## config.mk

```make
export PLATFORM = ihp-sg13g2
export DESIGN_NAME = instr_decode_seq
export DESIGN_NICKNAME = d
export VERILOG_FILES = /design/src/rtl/instr_decode_seq.sv
export SDC_FILE = /design/constraint.sdc
export NUM_CORES = 1
export LEC_CHECK = 0
export BUFFER_PORTS_ARGS = -buffer_cell sg13g2_buf_2
export CORE_MARGIN = 24
export CORE_UTILIZATION = 52
export CTS_CLUSTER_DIAMETER = 80
export DETAILED_ROUTE_END_ITERATION = 16
export GPL_TIMING_DRIVEN = 1
export HOLD_SLACK_MARGIN = 0.03
export PLACE_DENSITY = 0.91
export SYNTH_ARGS = -nofsm -noshare
export SYNTH_HDL_FRONTEND = slang
export SYNTH_SLANG_ARGS = --single-unit
```

## constraint.sdc

```tcl
create_clock -name clk -period 1.28 [get_ports clk]
set_input_delay 0.064 -clock clk [delete_from_list [all_inputs] [get_ports clk]]
set_output_delay 0.064 -clock clk [all_outputs]
set_load 0.05 [all_outputs]
```

## src/rtl/instr_decode_seq.sv

```systemverilog
// ============================================================================
// Module   : instr_decode_seq
// Purpose  : Pushbutton-driven instruction sequencer. Two raw keys are
//            synchronised and debounced; an execute press latches the
//            instruction switches, decodes them into register-bank addresses
//            and an immediate, waits ALU_LAT cycles and issues a one-cycle
//            write strobe carrying the ALU result. A read press loads the
//            bank read addresses directly from the switches.
// Ports    : clk, rst_n             - clock, async active-low reset
//            i_key_exec_n           - raw execute key (active low)
//            i_key_read_n           - raw register-inspect key (active low)
//            i_sw[15:0]             - instruction word {op, f1, f2, f3}
//            i_alu_result[15:0]     - result returned by the ALU
//            o_opcode[3:0]          - opcode of the latched instruction
//            o_reg_a/b/c[4:0]       - read A, read B, write addresses
//            o_imm[15:0], o_imm_sel - zero-extended immediate and its select
//            o_wr_en, o_wr_data     - register-bank write strobe and data
//            o_busy, o_illegal      - not-idle flag, sticky bad-opcode flag
// Revision : 1.0 - initial release
// ============================================================================
`default_nettype none

module instr_decode_seq #(
  parameter int DEBOUNCE_CYCLES = 16,
  parameter int ALU_LAT         = 1
) (
  input  logic        clk,
  input  logic        rst_n,
  input  logic        i_key_exec_n,
  input  logic        i_key_read_n,
  input  logic [15:0] i_sw,
  input  logic [15:0] i_alu_result,
  output logic [3:0]  o_opcode,
  output logic [4:0]  o_reg_a,
  output logic [4:0]  o_reg_b,
  output logic [4:0]  o_reg_c,
  output logic [15:0] o_imm,
  output logic        o_imm_sel,
  output logic        o_wr_en,
  output logic [15:0] o_wr_data,
  output logic        o_busy,
  output logic        o_illegal
);

  localparam int CNT_W = (DEBOUNCE_CYCLES > 1) ? $clog2(DEBOUNCE_CYCLES) : 1;
  localparam logic [CNT_W-1:0] c_CNT_LAST = CNT_W'(DEBOUNCE_CYCLES - 1);
  localparam logic [3:0]       c_LAT_LAST = 4'(ALU_LAT - 1);

  localparam logic [1:0] S_IDLE   = 2'd0;
  localparam logic [1:0] S_DECODE = 2'd1;
  localparam logic [1:0] S_EXEC   = 2'd2;
  localparam logic [1:0] S_WRITE  = 2'd3;

  // index 0 = execute key, index 1 = read key
  logic [1:0] w_key_n;
  logic [1:0] w_press;

  assign w_key_n = {i_key_read_n, i_key_exec_n};

  for (genvar k = 0; k < 2; k++) begin : g_key
    logic             r_s1;
    logic             r_s2;
    logic             r_db;
    logic [CNT_W-1:0] r_cnt;
    logic             w_done;

    // Counter runs only while the synchronised level differs from the
    // accepted level; any agreeing sample restarts the count.
    assign w_done = (r_s2 != r_db) && (r_cnt == c_CNT_LAST);

    always_ff @(posedge clk or negedge rst_n) begin
      if (!rst_n) begin
        r_s1  <= 1'b1;
        r_s2  <= 1'b1;
        r_db  <= 1'b1;
        r_cnt <= '0;
      end else begin
        r_s1 <= w_key_n[k];
        r_s2 <= r_s1;
        if (r_s2 == r_db) begin
          r_cnt <= '0;
        end else if (w_done) begin
          r_cnt <= '0;
          r_db  <= r_s2;
        end else begin
          r_cnt <= r_cnt + CNT_W'(1);
        end
      end
    end

    // Accepted level is about to fall 1->0: one-cycle press event.
    assign w_press[k] = w_done & r_db;
  end

  logic [1:0]  r_state;
  logic [15:0] r_ir;
  logic [3:0]  r_opcode;
  logic [3:0]  r_reg_a;
  logic [3:0]  r_reg_b;
  logic [3:0]  r_reg_c;
  logic [15:0] r_imm;
  logic        r_imm_sel;
  logic [15:0] r_wr_data;
  logic        r_illegal;
  logic [3:0]  r_lat_cnt;

  always_ff @(posedge clk or negedge rst_n) begin
    if (!rst_n) begin
      r_state   <= S_IDLE;
      r_ir      <= '0;
      r_opcode  <= '0;
      r_reg_a   <= '0;
      r_reg_b   <= '0;
      r_reg_c   <= '0;
      r_imm     <= '0;
      r_imm_sel <= 1'b0;
      r_wr_data <= '0;
      r_illegal <= 1'b0;
      r_lat_cnt <= '0;
    end else begin
      case (r_state)
        S_IDLE: begin
          // Execute takes priority; a simultaneous read is dropped.
          if (w_press[0]) begin
            r_ir      <= i_sw;
            r_illegal <= 1'b0;
            r_state   <= S_DECODE;
          end else if (w_press[1]) begin
            r_reg_a   <= i_sw[11:8];
            r_reg_b   <= i_sw[7:4];
            r_imm_sel <= 1'b0;
          end
        end
        S_DECODE: begin
          r_opcode  <= r_ir[15:12];
          r_lat_cnt <= '0;
          if (r_ir[15:12] <= 4'd5) begin
            r_reg_c   <= r_ir[11:8];
            r_reg_a   <= r_ir[7:4];
            r_reg_b   <= r_ir[3:0];
            r_imm_sel <= 1'b0;
            r_imm     <= '0;
            r_state   <= S_EXEC;
          end else if (r_ir[15:12] <= 4'd10) begin
            r_reg_c   <= r_ir[11:8];
            r_imm     <= {12'h000, r_ir[7:4]};
            r_reg_b   <= r_ir[3:0];
            r_imm_sel <= 1'b1;
            r_state   <= S_EXEC;
          end else begin
            r_illegal <= 1'b1;
            r_state   <= S_IDLE;
          end
        end
        S_EXEC: begin
          if (r_lat_cnt == c_LAT_LAST) begin
            r_wr_data <= i_alu_result;
            r_state   <= S_WRITE;
          end else begin
            r_lat_cnt <= r_lat_cnt + 4'd1;
          end
        end
        S_WRITE: begin
          r_state <= S_IDLE;
        end
        default: begin
          r_state <= S_IDLE;
        end
      endcase
    end
  end

  // Strobe and busy are decoded from state so reset clears them at once.
  assign o_wr_en   = (r_state == S_WRITE);
  assign o_busy    = (r_state != S_IDLE);
  assign o_opcode  = r_opcode;
  assign o_reg_a   = {1'b0, r_reg_a};
  assign o_reg_b   = {1'b0, r_reg_b};
  assign o_reg_c   = {1'b0, r_reg_c};
  assign o_imm     = r_imm;
  assign o_imm_sel = r_imm_sel;
  assign o_wr_data = r_wr_data;
  assign o_illegal = r_illegal;

endmodule

`default_nettype wire

```

# Word-level counts from Yosys, hierarchy flattened
# Cells that the tools add are included.
# W data, S select, Z words.
dict set report word_totals {
  ff_bits 86
  input_bits 36
  elab_cells 97
}
dict set report op_classes {
  n_addsub 3
  n_lt_le_gt_ge 2
  eq_ne 18
  muxes 33
  bitwise_logic 4
  n_reduce_logical 18
}
# operator count
set op_table {}
lappend op_table {{$mux W4} 14}
lappend op_table {{$mux W16} 2}
lappend op_table {{$pmux W4 S2} 3}
lappend op_table {{$ne A2 B2 Y1 const B} 8}
lappend op_table {{$reduce_and A2 Y1} 7}
lappend op_table {{$add A4 B1 Y4 const B} 3}
lappend op_table {{$reduce_and A4 Y1} 3}
lappend op_table {{$eq A4 B4 Y1 const B} 2}
lappend op_table {{$mux W2} 4}
lappend op_table {{$pmux W2 S4} 1}
lappend op_table {{$reduce_bool A2 Y1} 4}
lappend op_table {{$mux W1} 7}
lappend op_table {{$eq A2 B2 Y1 const B} 2}
lappend op_table {{$le A4 B3 Y1 const B} 1}
lappend op_table {{$le A4 B4 Y1 const B} 1}
lappend op_table {{$logic_not A4 Y1} 1}
lappend op_table {{$pmux W1 S2} 2}
lappend op_table {{$ne A3 B3 Y1 const B} 1}
lappend op_table {{$and A1 B1 Y1} 2}
lappend op_table {{$eq A1 B1 Y1} 2}
lappend op_table {{$eq A2 B1 Y1 const B} 1}
lappend op_table {{$logic_and A1 B1 Y1} 2}
lappend op_table {{$logic_not A2 Y1} 1}
lappend op_table {{$ne A1 B1 Y1} 2}
lappend op_table {{$not A1 Y1} 2}

# Logic depth before layout (Yosys ltp)
# Gate-level depths: netlist of the first run.
dict set report depth {
  word_depth 6
  ltp_mapped 7
  depth_no_buf 4
}

# Worst setup path after synthesis of the first run
# No wires, ideal clock.
dict set report synth_timing {
  path_kind {register to register}
  start {register r_state[1]}
  end {register r_ir[13]}
  setup_time_ps 122
  t_arrival_ps 1153
  required_ps 1158
  slack_ps 5
  stages_incl_launch_ff 6
  synth_period_minus_slack_ps 1275
  path_cell_list {dfrbpq_1 -> buf_4 -> or2_1 -> nor4_2 -> buf_8 -> mux2_1}
}
dict set report synth_via {
  elab_chain_cells 2
}
# item line
set synth_lines {}
lappend synth_lines {{start, declared} 95} ;# logic [1:0] r_state;
lappend synth_lines {{start signal, assigned} 109} ;# r_state <= S_IDLE;
lappend synth_lines {{start signal, assigned} 127} ;# r_state <= S_DECODE;
lappend synth_lines {{start signal, assigned} 143} ;# r_state <= S_EXEC;
lappend synth_lines {{$logic_not A2 Y1} 121} ;# case (r_state)
lappend synth_lines {{$reduce_and A2 Y1 (no line)} --}
lappend synth_lines {{end signal, assigned} 125} ;# r_ir <= i_sw;
lappend synth_lines {{end, declared} 96} ;# logic [15:0] r_ir;
# Every way passes these cells.
# A chain may end at the register's enable or synchronous reset.

# Worst setup path in the final report of the first run
dict set report layout_timing {
  start {register g_key[0].r_cnt[0]}
  end {register r_ir[12]}
}
dict set report layout_via {
  elab_chain_cells 4
}
# item line
set layout_lines {}
lappend layout_lines {{start, declared} 64} ;# logic [CNT_W-1:0] r_cnt;
lappend layout_lines {{start signal, assigned} 86} ;# r_cnt <= r_cnt + CNT_W'(1);
lappend layout_lines {{$eq A4 B4 Y1} 69} ;# assign w_done = (r_s2 != r_db) && (r_cnt == c_CNT_LAST);
lappend layout_lines {{$logic_and A1 B1 Y1} 69}
lappend layout_lines {{$and A1 B1 Y1} 92} ;# assign w_press[k] = w_done & r_db;
lappend layout_lines {{$reduce_and A2 Y1 (no line)} --}
# Every way passes these cells.

==> results of run 1 <==
where the power goes:
group | internal (mW) | switching, mW | total (mW)
registers | 3.82 | 0.210 | 4.04
logic | 0.869 | 1.40 | 2.26
clock network | 0.955 | 0.615 | 1.57
sequential cells by signal, indices dropped and copies added, names as in the netlist, 4 cells and up:
| name | cells |
|---|---|
| o_imm | 4 |
| r_ir | 16 |
| r_reg_a | 4 |
| g_key.r_cnt | 8 |
| o_wr_data | 16 |
| r_lat_cnt | 4 |
| r_reg_c | 4 |
| r_reg_b | 4 |
| o_opcode | 4 |
cell families after synthesis:
family          count (synthesis)  synth area share
mux                            46             0.147
buf+inv                        37            0.0483
simple gates                   61            0.0906
other cells                     1           0.00128
xor+xnor                        8            0.0205
compound gates                 31            0.0525
flops                          74             0.640
how the worst min path moves through the flow:
stage,startpoint,end,cells after the start
floorplan,i_key_exec_n,g_key[0].r_s1,1
global placement,i_key_read_n,g_key[1].r_s1,2
detailed placement,i_key_read_n,g_key[1].r_s1,2
CTS,i_key_read_n,g_key[1].r_s1,3
global route,i_key_read_n,g_key[1].r_s1,3
finish,g_key[0].r_s1,g_key[0].r_s2,0
synthesized netlist by cell type, types with 2 or more instances:
library cell	number
a21oi_1	3
a21oi_2	2
and2_1	4
buf_1	19
buf_2	3
dfrbpq_1	74
inv_1	13
mux2_1	46
nand2_1	23
nand2b_1	6
nand3_1	3
nand4_1	2
nor2_1	11
nor2b_1	3
nor3_1	5
o21ai_1	24
or2_1	2
xnor2_1	4
xor2_1	4
stage by stage:
stage,hold slack (ps),instances,total power [mW]
finish,196,408,7.87
global route,170,408,8.19
CTS,187,406,7.87
detailed placement,176,348,6.26
global placement,173,348,6.17
floorplan,115,272,5.57
cells in the final DEF, fill, tap and decap left out, drive strengths merged, types with 3 or more instances in the layout:
master | Yosys | final
o21ai | 24 | 24
and2 | 4 | 4
nand2b | 6 | 6
dfrbpq | 74 | 74
nand3 | 3 | 3
inv | 13 | 19
a21oi | 5 | 5
dlygate4sd3 | 0 | 35
nor2 | 11 | 11
buf | 24 | 119
nor3 | 5 | 5
xor2 | 4 | 4
mux2 | 46 | 46
tielo | 1 | 15
nand2 | 23 | 23
nor2b | 3 | 3
xnor2 | 4 | 4
final cells by class:
cell class,count,share of cell area
Clock inverter,6,0.00435
Inverter,13,0.00943
Multi-Input combinational cell,146,0.235
Timing Repair Buffer,137,0.201
Tie cell,15,0.0145
Clock buffer,17,0.0522
Sequential cell,74,0.483
routing by layer:
layer | GRT usage | vias up
Metal1 | - | 1196
Metal2 | 0.199 | 1081
Metal3 | 0.101 | 69
Metal4 | 0.00482 | 0
Metal5 | 0 | -
repair_timing:
action / in CTS / in global routing
setup buffers: 0 / 2
hold buffers: 35 / 0
resized for setup: 0 / 1
endpoints found under the setup margin: 0 / 7
hold endpoints to repair: 43 / 0
==> results.cfg, run 1 <==
[status]
status = complete, but fails checks
violations = fanout limit

[yosys]
yosys.area.top_type_share = 0.640
ys_warn_count = 1
synth.yosys.seq_area_share = 0.640
yosys-top-cells-area = dfrbpq_1, mux2_1, o21ai_1, nand2_1, buf_1
ys.flop_type = dfrbpq_1
synth_area_leader_cell = dfrbpq_1
synth.distinct_cells = 26
syn-cell-area_um2 = 5670
avgSynthCellArea_um2 = 22.0
syn_inst = 258
ys_ff_latch = 74

[timing]
final.setup.worst_slack_ps = 85.6
relSlewSlack = 0.863
tns_ps = 0
drv_slew = 0
min_period_ps = 1190
worst_slew_pin_slew_ps = 344
rsz0062_at_grt = false
finalCritPeriodShare = 0.933
drv_fanout = 1
final-hold-violation-count = 0
setup_viol = 0
fmax_mhz = 837
fin_skew_ps = 3.79

[critical_path]
crit_path_cell_trace = nand4_1 -> nor4_2 -> buf_8 -> buf_1 -> mux2_1
worstPathArrival_ps = 1410
critical_path_class = register to register
max_stage_delay_ps = 230
crit_path_end = r_ir[12]
crit_cells = 5
ff2ff_path_depth = 5
critPathTopFamily = simple AND/OR/NAND/NOR gates
r2r_start = g_key[0].r_cnt[0]
regToRegSetupSlack_ps = 90
cp-startpoint = g_key[0].r_cnt[0]
worstPathMaxFanout = 6
reg2reg_to = r_ir[12]
critPathLaunchType = register
cp.required_ps = 1490
crit_buf_inv = 2
slowest_stage = dfrbpq_1
cp-end-kind = register

[cts]
clk_pin_slew_ps = 30
clockRootBuffer = buf_4
cts_tree = built
clkSinkCount = 74
cts_buffers = 17
cts_buffer_depth = 2
h-tree-depth = 4
worstSkewPairLatency_ps = 330

[floorplan]
initial_utilization = 0.554
nWellTaps = 0
dieArea_um2 = 23200
coreArea_um2 = 10200
dieWidth_um = 152
rows = 26
die-height_um = 152
io_pins = 91

[route]
routed-wl-metal3_um = 4880
first_pass_iters = 6
route.metal4.wl_um = 446
routed.top_layer = Metal4
wl_um = 12200
wl_metal2_um = 6910
wl_per_cell_um = 30.0
remaining_drc_errors = 0
detail-route-antenna-nets = 0
vias = 2346
via_per_inst = 5.75
drt_iter0_drc = 162

[placement]
place_area_um2 = 6490
portBuffers = 75
routabilityCongestion = 0.552
place_ws_ps = 89.4
dp_hpwl_um = 8790

[flow_run]
max-cap-violations = 0

[global_routing]
grt_max_degree = 17
antenna_found_initial = 0
grt_pass1_vias = 2440
grt_first_pass_wirelength_um = 18500
grt.overflow.total = 0
track_usage = 0.0732

[hold_path]
min_path_type = register to register

[power_and_ir_drop]
power_density_nw_per_um2 = 1050
ir_worst_vdd_uv = 13100
power.leakage_nw = 242

[cells_and_area]
final_util = 0.733
fin_nets = 440
area_delta_synth_final_pct = 32.3
multiInputGateArea_um2 = 1760
final_area_um2 = 7500
diodes = 0
fillCellCount = 385
seqCellArea_um2 = 3630
drive_above_1_share = 0.257
Power figures use the tool's default switching activity.
==> inputs of run 2 (changes only) <==
--- a/config.mk
+++ b/config.mk
@@ -5,7 +5,7 @@
 export SDC_FILE = /design/constraint.sdc
 export NUM_CORES = 1
 export LEC_CHECK = 0
-export BUFFER_PORTS_ARGS = -buffer_cell sg13g2_buf_2
+export BUFFER_PORTS_ARGS = -buffer_cell sg13g2_buf_1
 export CORE_MARGIN = 24
 export CORE_UTILIZATION = 52
 export CTS_CLUSTER_DIAMETER = 80
==> run 2 against run 1 <==
Effect of this change:
- the run still ends with fanout limit unresolved
- power fell by 1.3%
- critical path type unchanged
- clock-buffer cell count did not move
- worst hold slack got worse by 110 ps
- largest cell class unchanged
- register-to-register slack got worse by 20 ps
- clock power barely moved
- design area fell by 1.7%
- non-clock buffer count fell by 2
- core utilization fell by 1.2 points
- worst setup slack got worse by 22 ps
==> results.cfg, run 2 (synthesized netlist as in run 1, its figures left out) <==
[power_and_ir_drop]
intPower_mw = 5.55
combinationalPowerShare = 0.278
power.leakage_nw = 239
power_density_nw_per_um2 = 1050
switching_share = 0.285
ir_worst_vdd_uv = 13100
power_frac_seq = 0.520
power_mw = 7.77
power.clock.fraction = 0.202
p_sw_mw = 2.21

[critical_path]
reg2reg_to = r_ir[3]
slowest_stage = dfrbpq_1
critical_path_class = register to register
crit_path_cell_trace = nand4_1 -> nor4_2 -> buf_8 -> buf_2 -> mux2_1
ff2ff_path_depth = 5
cp.required_ps = 1490
critPathLaunchType = register
cp-end-kind = register
r2r_start = g_key[0].r_cnt[0]
max_stage_delay_ps = 230
regToRegSetupSlack_ps = 60
worstPathArrival_ps = 1430
worstPathMaxFanout = 8

[global_routing]
grt_first_pass_wirelength_um = 18300
antenna_found_initial = 0
track_usage = 0.0716
grt.overflow.total = 0
grt_pass1_vias = 2423
grt_max_degree = 17

[timing]
rsz0062_at_grt = false
final.setup.worst_slack_ps = 63.2
hold_slack_ps = 81.6
fin_skew_ps = 7.08
fmax_mhz = 822
drv_slew = 0
tns_ps = 0
final-hold-violation-count = 0
finalCritPeriodShare = 0.951
relSlewSlack = 0.865
drv_fanout = 1
worst_slew_pin_slew_ps = 338
min_period_ps = 1220
setup_viol = 0

[floorplan]
io_pins = 91
rows = 26
dieArea_um2 = 23200
die-height_um = 152
initial_utilization = 0.554
coreArea_um2 = 10200
nWellTaps = 0
dieWidth_um = 152

[placement]
routabilityCongestion = 0.551
placed_cells = 349
place_ws_ps = 90.3
dp_hpwl_um = 8510
place_area_um2 = 6390
portBuffers = 75

[cells_and_area]
diodes = 0
final_area_um2 = 7370
seqCellArea_um2 = 3630
drive_above_1_share = 0.0837
area_delta_synth_final_pct = 30.1
fin_nets = 438
fillCellCount = 425
multiInputGateArea_um2 = 1760
final_util = 0.720
layoutNonFillerInstCount = 406
final_common_cell = buf_1
layout_common_cells = buf_1, dfrbpq_1, mux2_1

[cts]
worstSkewPairLatency_ps = 330
clkSinkCount = 74
h-tree-depth = 4
cts_tree = built
cts_buffers = 17
clk_pin_slew_ps = 40
clockRootBuffer = buf_4
cts_buffer_depth = 2
cts_setup_buffers = 0

[hold_path]
min_path_type = input port to asynchronous set/reset pin

[route]
via_per_inst = 5.73
route.metal4.wl_um = 225
wl_um = 12000
remaining_drc_errors = 0
first_pass_iters = 4
routed.top_layer = Metal5
wl_per_cell_um = 29.6
routed-wl-metal3_um = 4970
vias = 2325
detail-route-antenna-nets = 0
wl_metal2_um = 6800
drt_iter0_drc = 129

[status]
violations = fanout limit
status = complete, but fails checks

[flow_run]
max-cap-violations = 0
## run 2: changes by cell type in the layout (fill, tap and decap cells not counted), sizes merged
cell	before	now
buf	119	118
dlygate4sd3	35	34
## run 2: routing by layer
layer | up-vias | GRT usage
Metal4 | 2 | 0.00173
Metal3 | 48 | 0.103
Metal1 | 1194 | -
Metal5 | - | 0
Metal2 | 1081 | 0.192
## run 2: worst max path at each step
stage | startpoint | to | depth (start not counted)
final | g_key[0].r_cnt[0] | r_ir[3] | 5
after global routing | g_key[0].r_cnt[1] | r_ir[3] | 5
after CTS | g_key[0].r_cnt[0] | r_ir[10] | 5
after detailed placement | g_key[0].r_cnt[0] | r_ir[10] | 5
after global placement | r_state[0] | r_reg_b[2] | 4
after floorplan | r_state[1] | r_ir[13] | 5
## run 2: power by group through the flow
| stage | Combinational, mW | Sequential (mW) | Clock (mW) |
|---|---|---|---|
| floorplan | 0.893 | 4.68 | 0 |
| global placement | 2.05 | 4.03 | 0 |
| detailed placement | 2.09 | 4.06 | 0 |
| CTS | 2.17 | 4.03 | 1.57 |
| global route | 2.33 | 4.08 | 1.68 |
| finish | 2.16 | 4.04 | 1.57 |
## run 2: area by class of cell
cell class	count	area share
clock buffer	17	0.0531
clock inverter	6	0.00443
inverter	13	0.00960
multi-input combinational	146	0.239
sequential	74	0.492
tie	15	0.0148
timing repair buffer	135	0.187
## run 2: what timing repair did
| action | 4_1_cts | 5_1_grt |
|---|---|---|
| hold buffers | 34 | 0 |
| endpoints found under the hold margin | 38 | 0 |
| resized for setup | 0 | 0 |
| setup endpoints to repair | 0 | 2 |
## run 2: critical path: cells and delay by family (launching register included)
kind | cells | cell delay, ps
buffers and inverters | 2 | 260
flip-flops | 1 | 230
multiplexers | 1 | 200
AND/OR/NAND/NOR | 2 | 400
==> inputs of run 3 (changes only) <==
==> constraint.sdc (replaced) <==
create_clock -name clk -period 1.2 [get_ports clk]
set_input_delay 0.06 -clock clk [delete_from_list [all_inputs] [get_ports clk]]
set_output_delay 0.06 -clock clk [all_outputs]
set_load 0.05 [all_outputs]
==> run 3 against run 2 <==
Effect of this change:
- the flow finishes with violations (fanout limit, setup timing)
- sequential power increased by 6.4%
- power increased by 7.2%
- critical path depth decreased by 1
- design area increased by 0.89%
- critical path type unchanged
- sequential share of layout area decreased by 0.36 points
- routed wire length increased by 5.8%
- global-route usage increased by 0.11 points
- sequential cell count unchanged
- clock-buffer cell count unchanged
- worst setup slack got worse by 65 ps
==> results.cfg, run 3 (synthesized netlist as in run 1, its figures left out) <==
[status]
status = complete, but fails checks
violations = fanout limit, setup timing

[timing]
hold_slack_ps = 197
drv_slew = 0
fmax_mhz = 832
min_period_ps = 1200
setup_viol = 2
relSlewSlack = 0.882
rsz0062_at_grt = true
final.setup.worst_slack_ps = -2.19
fin_skew_ps = 5.82
drv_fanout = 1
finalCritPeriodShare = 1.00
final-hold-violation-count = 0
worst_slew_pin_slew_ps = 295

[placement]
dp_hpwl_um = 8580
portBuffers = 75
routabilityCongestion = 0.540

[global_routing]
antenna_found_initial = 0
grt_max_degree = 17
grt_first_pass_wirelength_um = 18200
grt_pass1_vias = 2477
grt.overflow.total = 0
track_usage = 0.0727

[power_and_ir_drop]
p_sw_mw = 2.38
power_frac_seq = 0.516
ir_worst_vdd_uv = 9450
intPower_mw = 5.95
switching_share = 0.286
power_density_nw_per_um2 = 1120
power.leakage_nw = 239
combinationalPowerShare = 0.283
power.clock.fraction = 0.201

[route]
via_per_inst = 5.88
first_pass_iters = 4
vias = 2452
detail-route-antenna-nets = 0
wl_per_cell_um = 30.4
drt_iter0_drc = 277
wl_um = 12700
remaining_drc_errors = 0

[floorplan]
dieArea_um2 = 23200
dieWidth_um = 152
coreArea_um2 = 10200
io_pins = 91
die-height_um = 152
nWellTaps = 0
rows = 26
initial_utilization = 0.554

[cells_and_area]
multiInputGateArea_um2 = 1770
fin_nets = 449
final_common_cell = buf_1
drive_above_1_share = 0.0839
final_util = 0.727
seqCellArea_um2 = 3630
fillCellCount = 396
diodes = 0
area_delta_synth_final_pct = 31.2
layout_common_cells = buf_1, dfrbpq_1, mux2_1

[flow_run]
max-cap-violations = 0

[critical_path]
critical_path_class = register to register
critPathLaunchType = register
worstPathMaxFanout = 5
cp.required_ps = 1410
cp-end-kind = register
worstPathArrival_ps = 1420
regToRegSetupSlack_ps = -2

[cts]
cts_buffers = 17
h-tree-depth = 4
worstSkewPairLatency_ps = 330
clk_pin_slew_ps = 30
clockRootBuffer = buf_4
cts_buffer_depth = 2
clkSinkCount = 74
cts_tree = built

[hold_path]
min_path_type = register to register
[run 3: final cells by class]
type / count / area share
flip-flops and latches: 74 / 0.488
multi-input cells: 146 / 0.238
repair buffers: 146 / 0.193
clock buffers: 17 / 0.0527
tie cells: 15 / 0.0146
inverters: 13 / 0.00951
clock inverters: 6 / 0.00439
[run 3: final timing paths]
| check | from | to | depth (start not counted) |
|---|---|---|---|
| worst max register to register | g_key[1].r_cnt[3] | r_reg_b[2] | 4 |
| worst max-delay path | g_key[1].r_cnt[3] | r_reg_b[2] | 4 |
| min in group asynchronous | rst_n | r_reg_a[3] | 2 |
| worst min register to register | g_key[0].r_s1 | g_key[0].r_s2 | 0 |
| worst min-delay path | g_key[0].r_s1 | g_key[0].r_s2 | 0 |
| max in group asynchronous | rst_n | r_state[1] | 4 |
[run 3: critical path, stage by stage (launching register included)]
cell and delay [ps]:
dfrbpq_1 200, nand4_1 210, or4_1 290, a21oi_2 180, mux2_1 200
[run 3: power by group through the flow]
stage | Sequential, mW | Clock (mW) | Combinational [mW]
3_5_place_dp | 4.31 | 0 | 2.24
6_report | 4.30 | 1.68 | 2.36
2_1_floorplan | 4.99 | 0 | 0.958
4_1_cts | 4.28 | 1.68 | 2.33
3_3_place_gp | 4.28 | 0 | 2.20
5_1_grt | 4.35 | 1.80 | 2.53
[run 3: through the flow]
step	TNS, ps	instances	instance area (um^2)	setup slack (ps)	power (mW)
final	-2.57	417	7440	-2.19	8.33
after detailed placement	0	355	6400	77.7	6.54
after global placement	0	355	6400	112	6.47
after floorplan	-564	272	5780	-46.3	5.95
after CTS	0	413	7400	30.4	8.29
after global routing	-219	417	7440	-42.8	8.68
[run 3: routing by layer]
layer,vias to the layer above,wire length (um),track usage
Metal1,1216,-,-
Metal2,1148,7400,0.203
Metal3,82,4650,0.0962
Metal4,6,636,0.00520
Metal5,-,16,0
[run 3: timing repair]
item,4_1_cts,5_1_grt
setup buffers,0,4
setup endpoints to repair,0,10
hold buffers,35,0
resized for setup,0,6
hold endpoints to repair,40,0
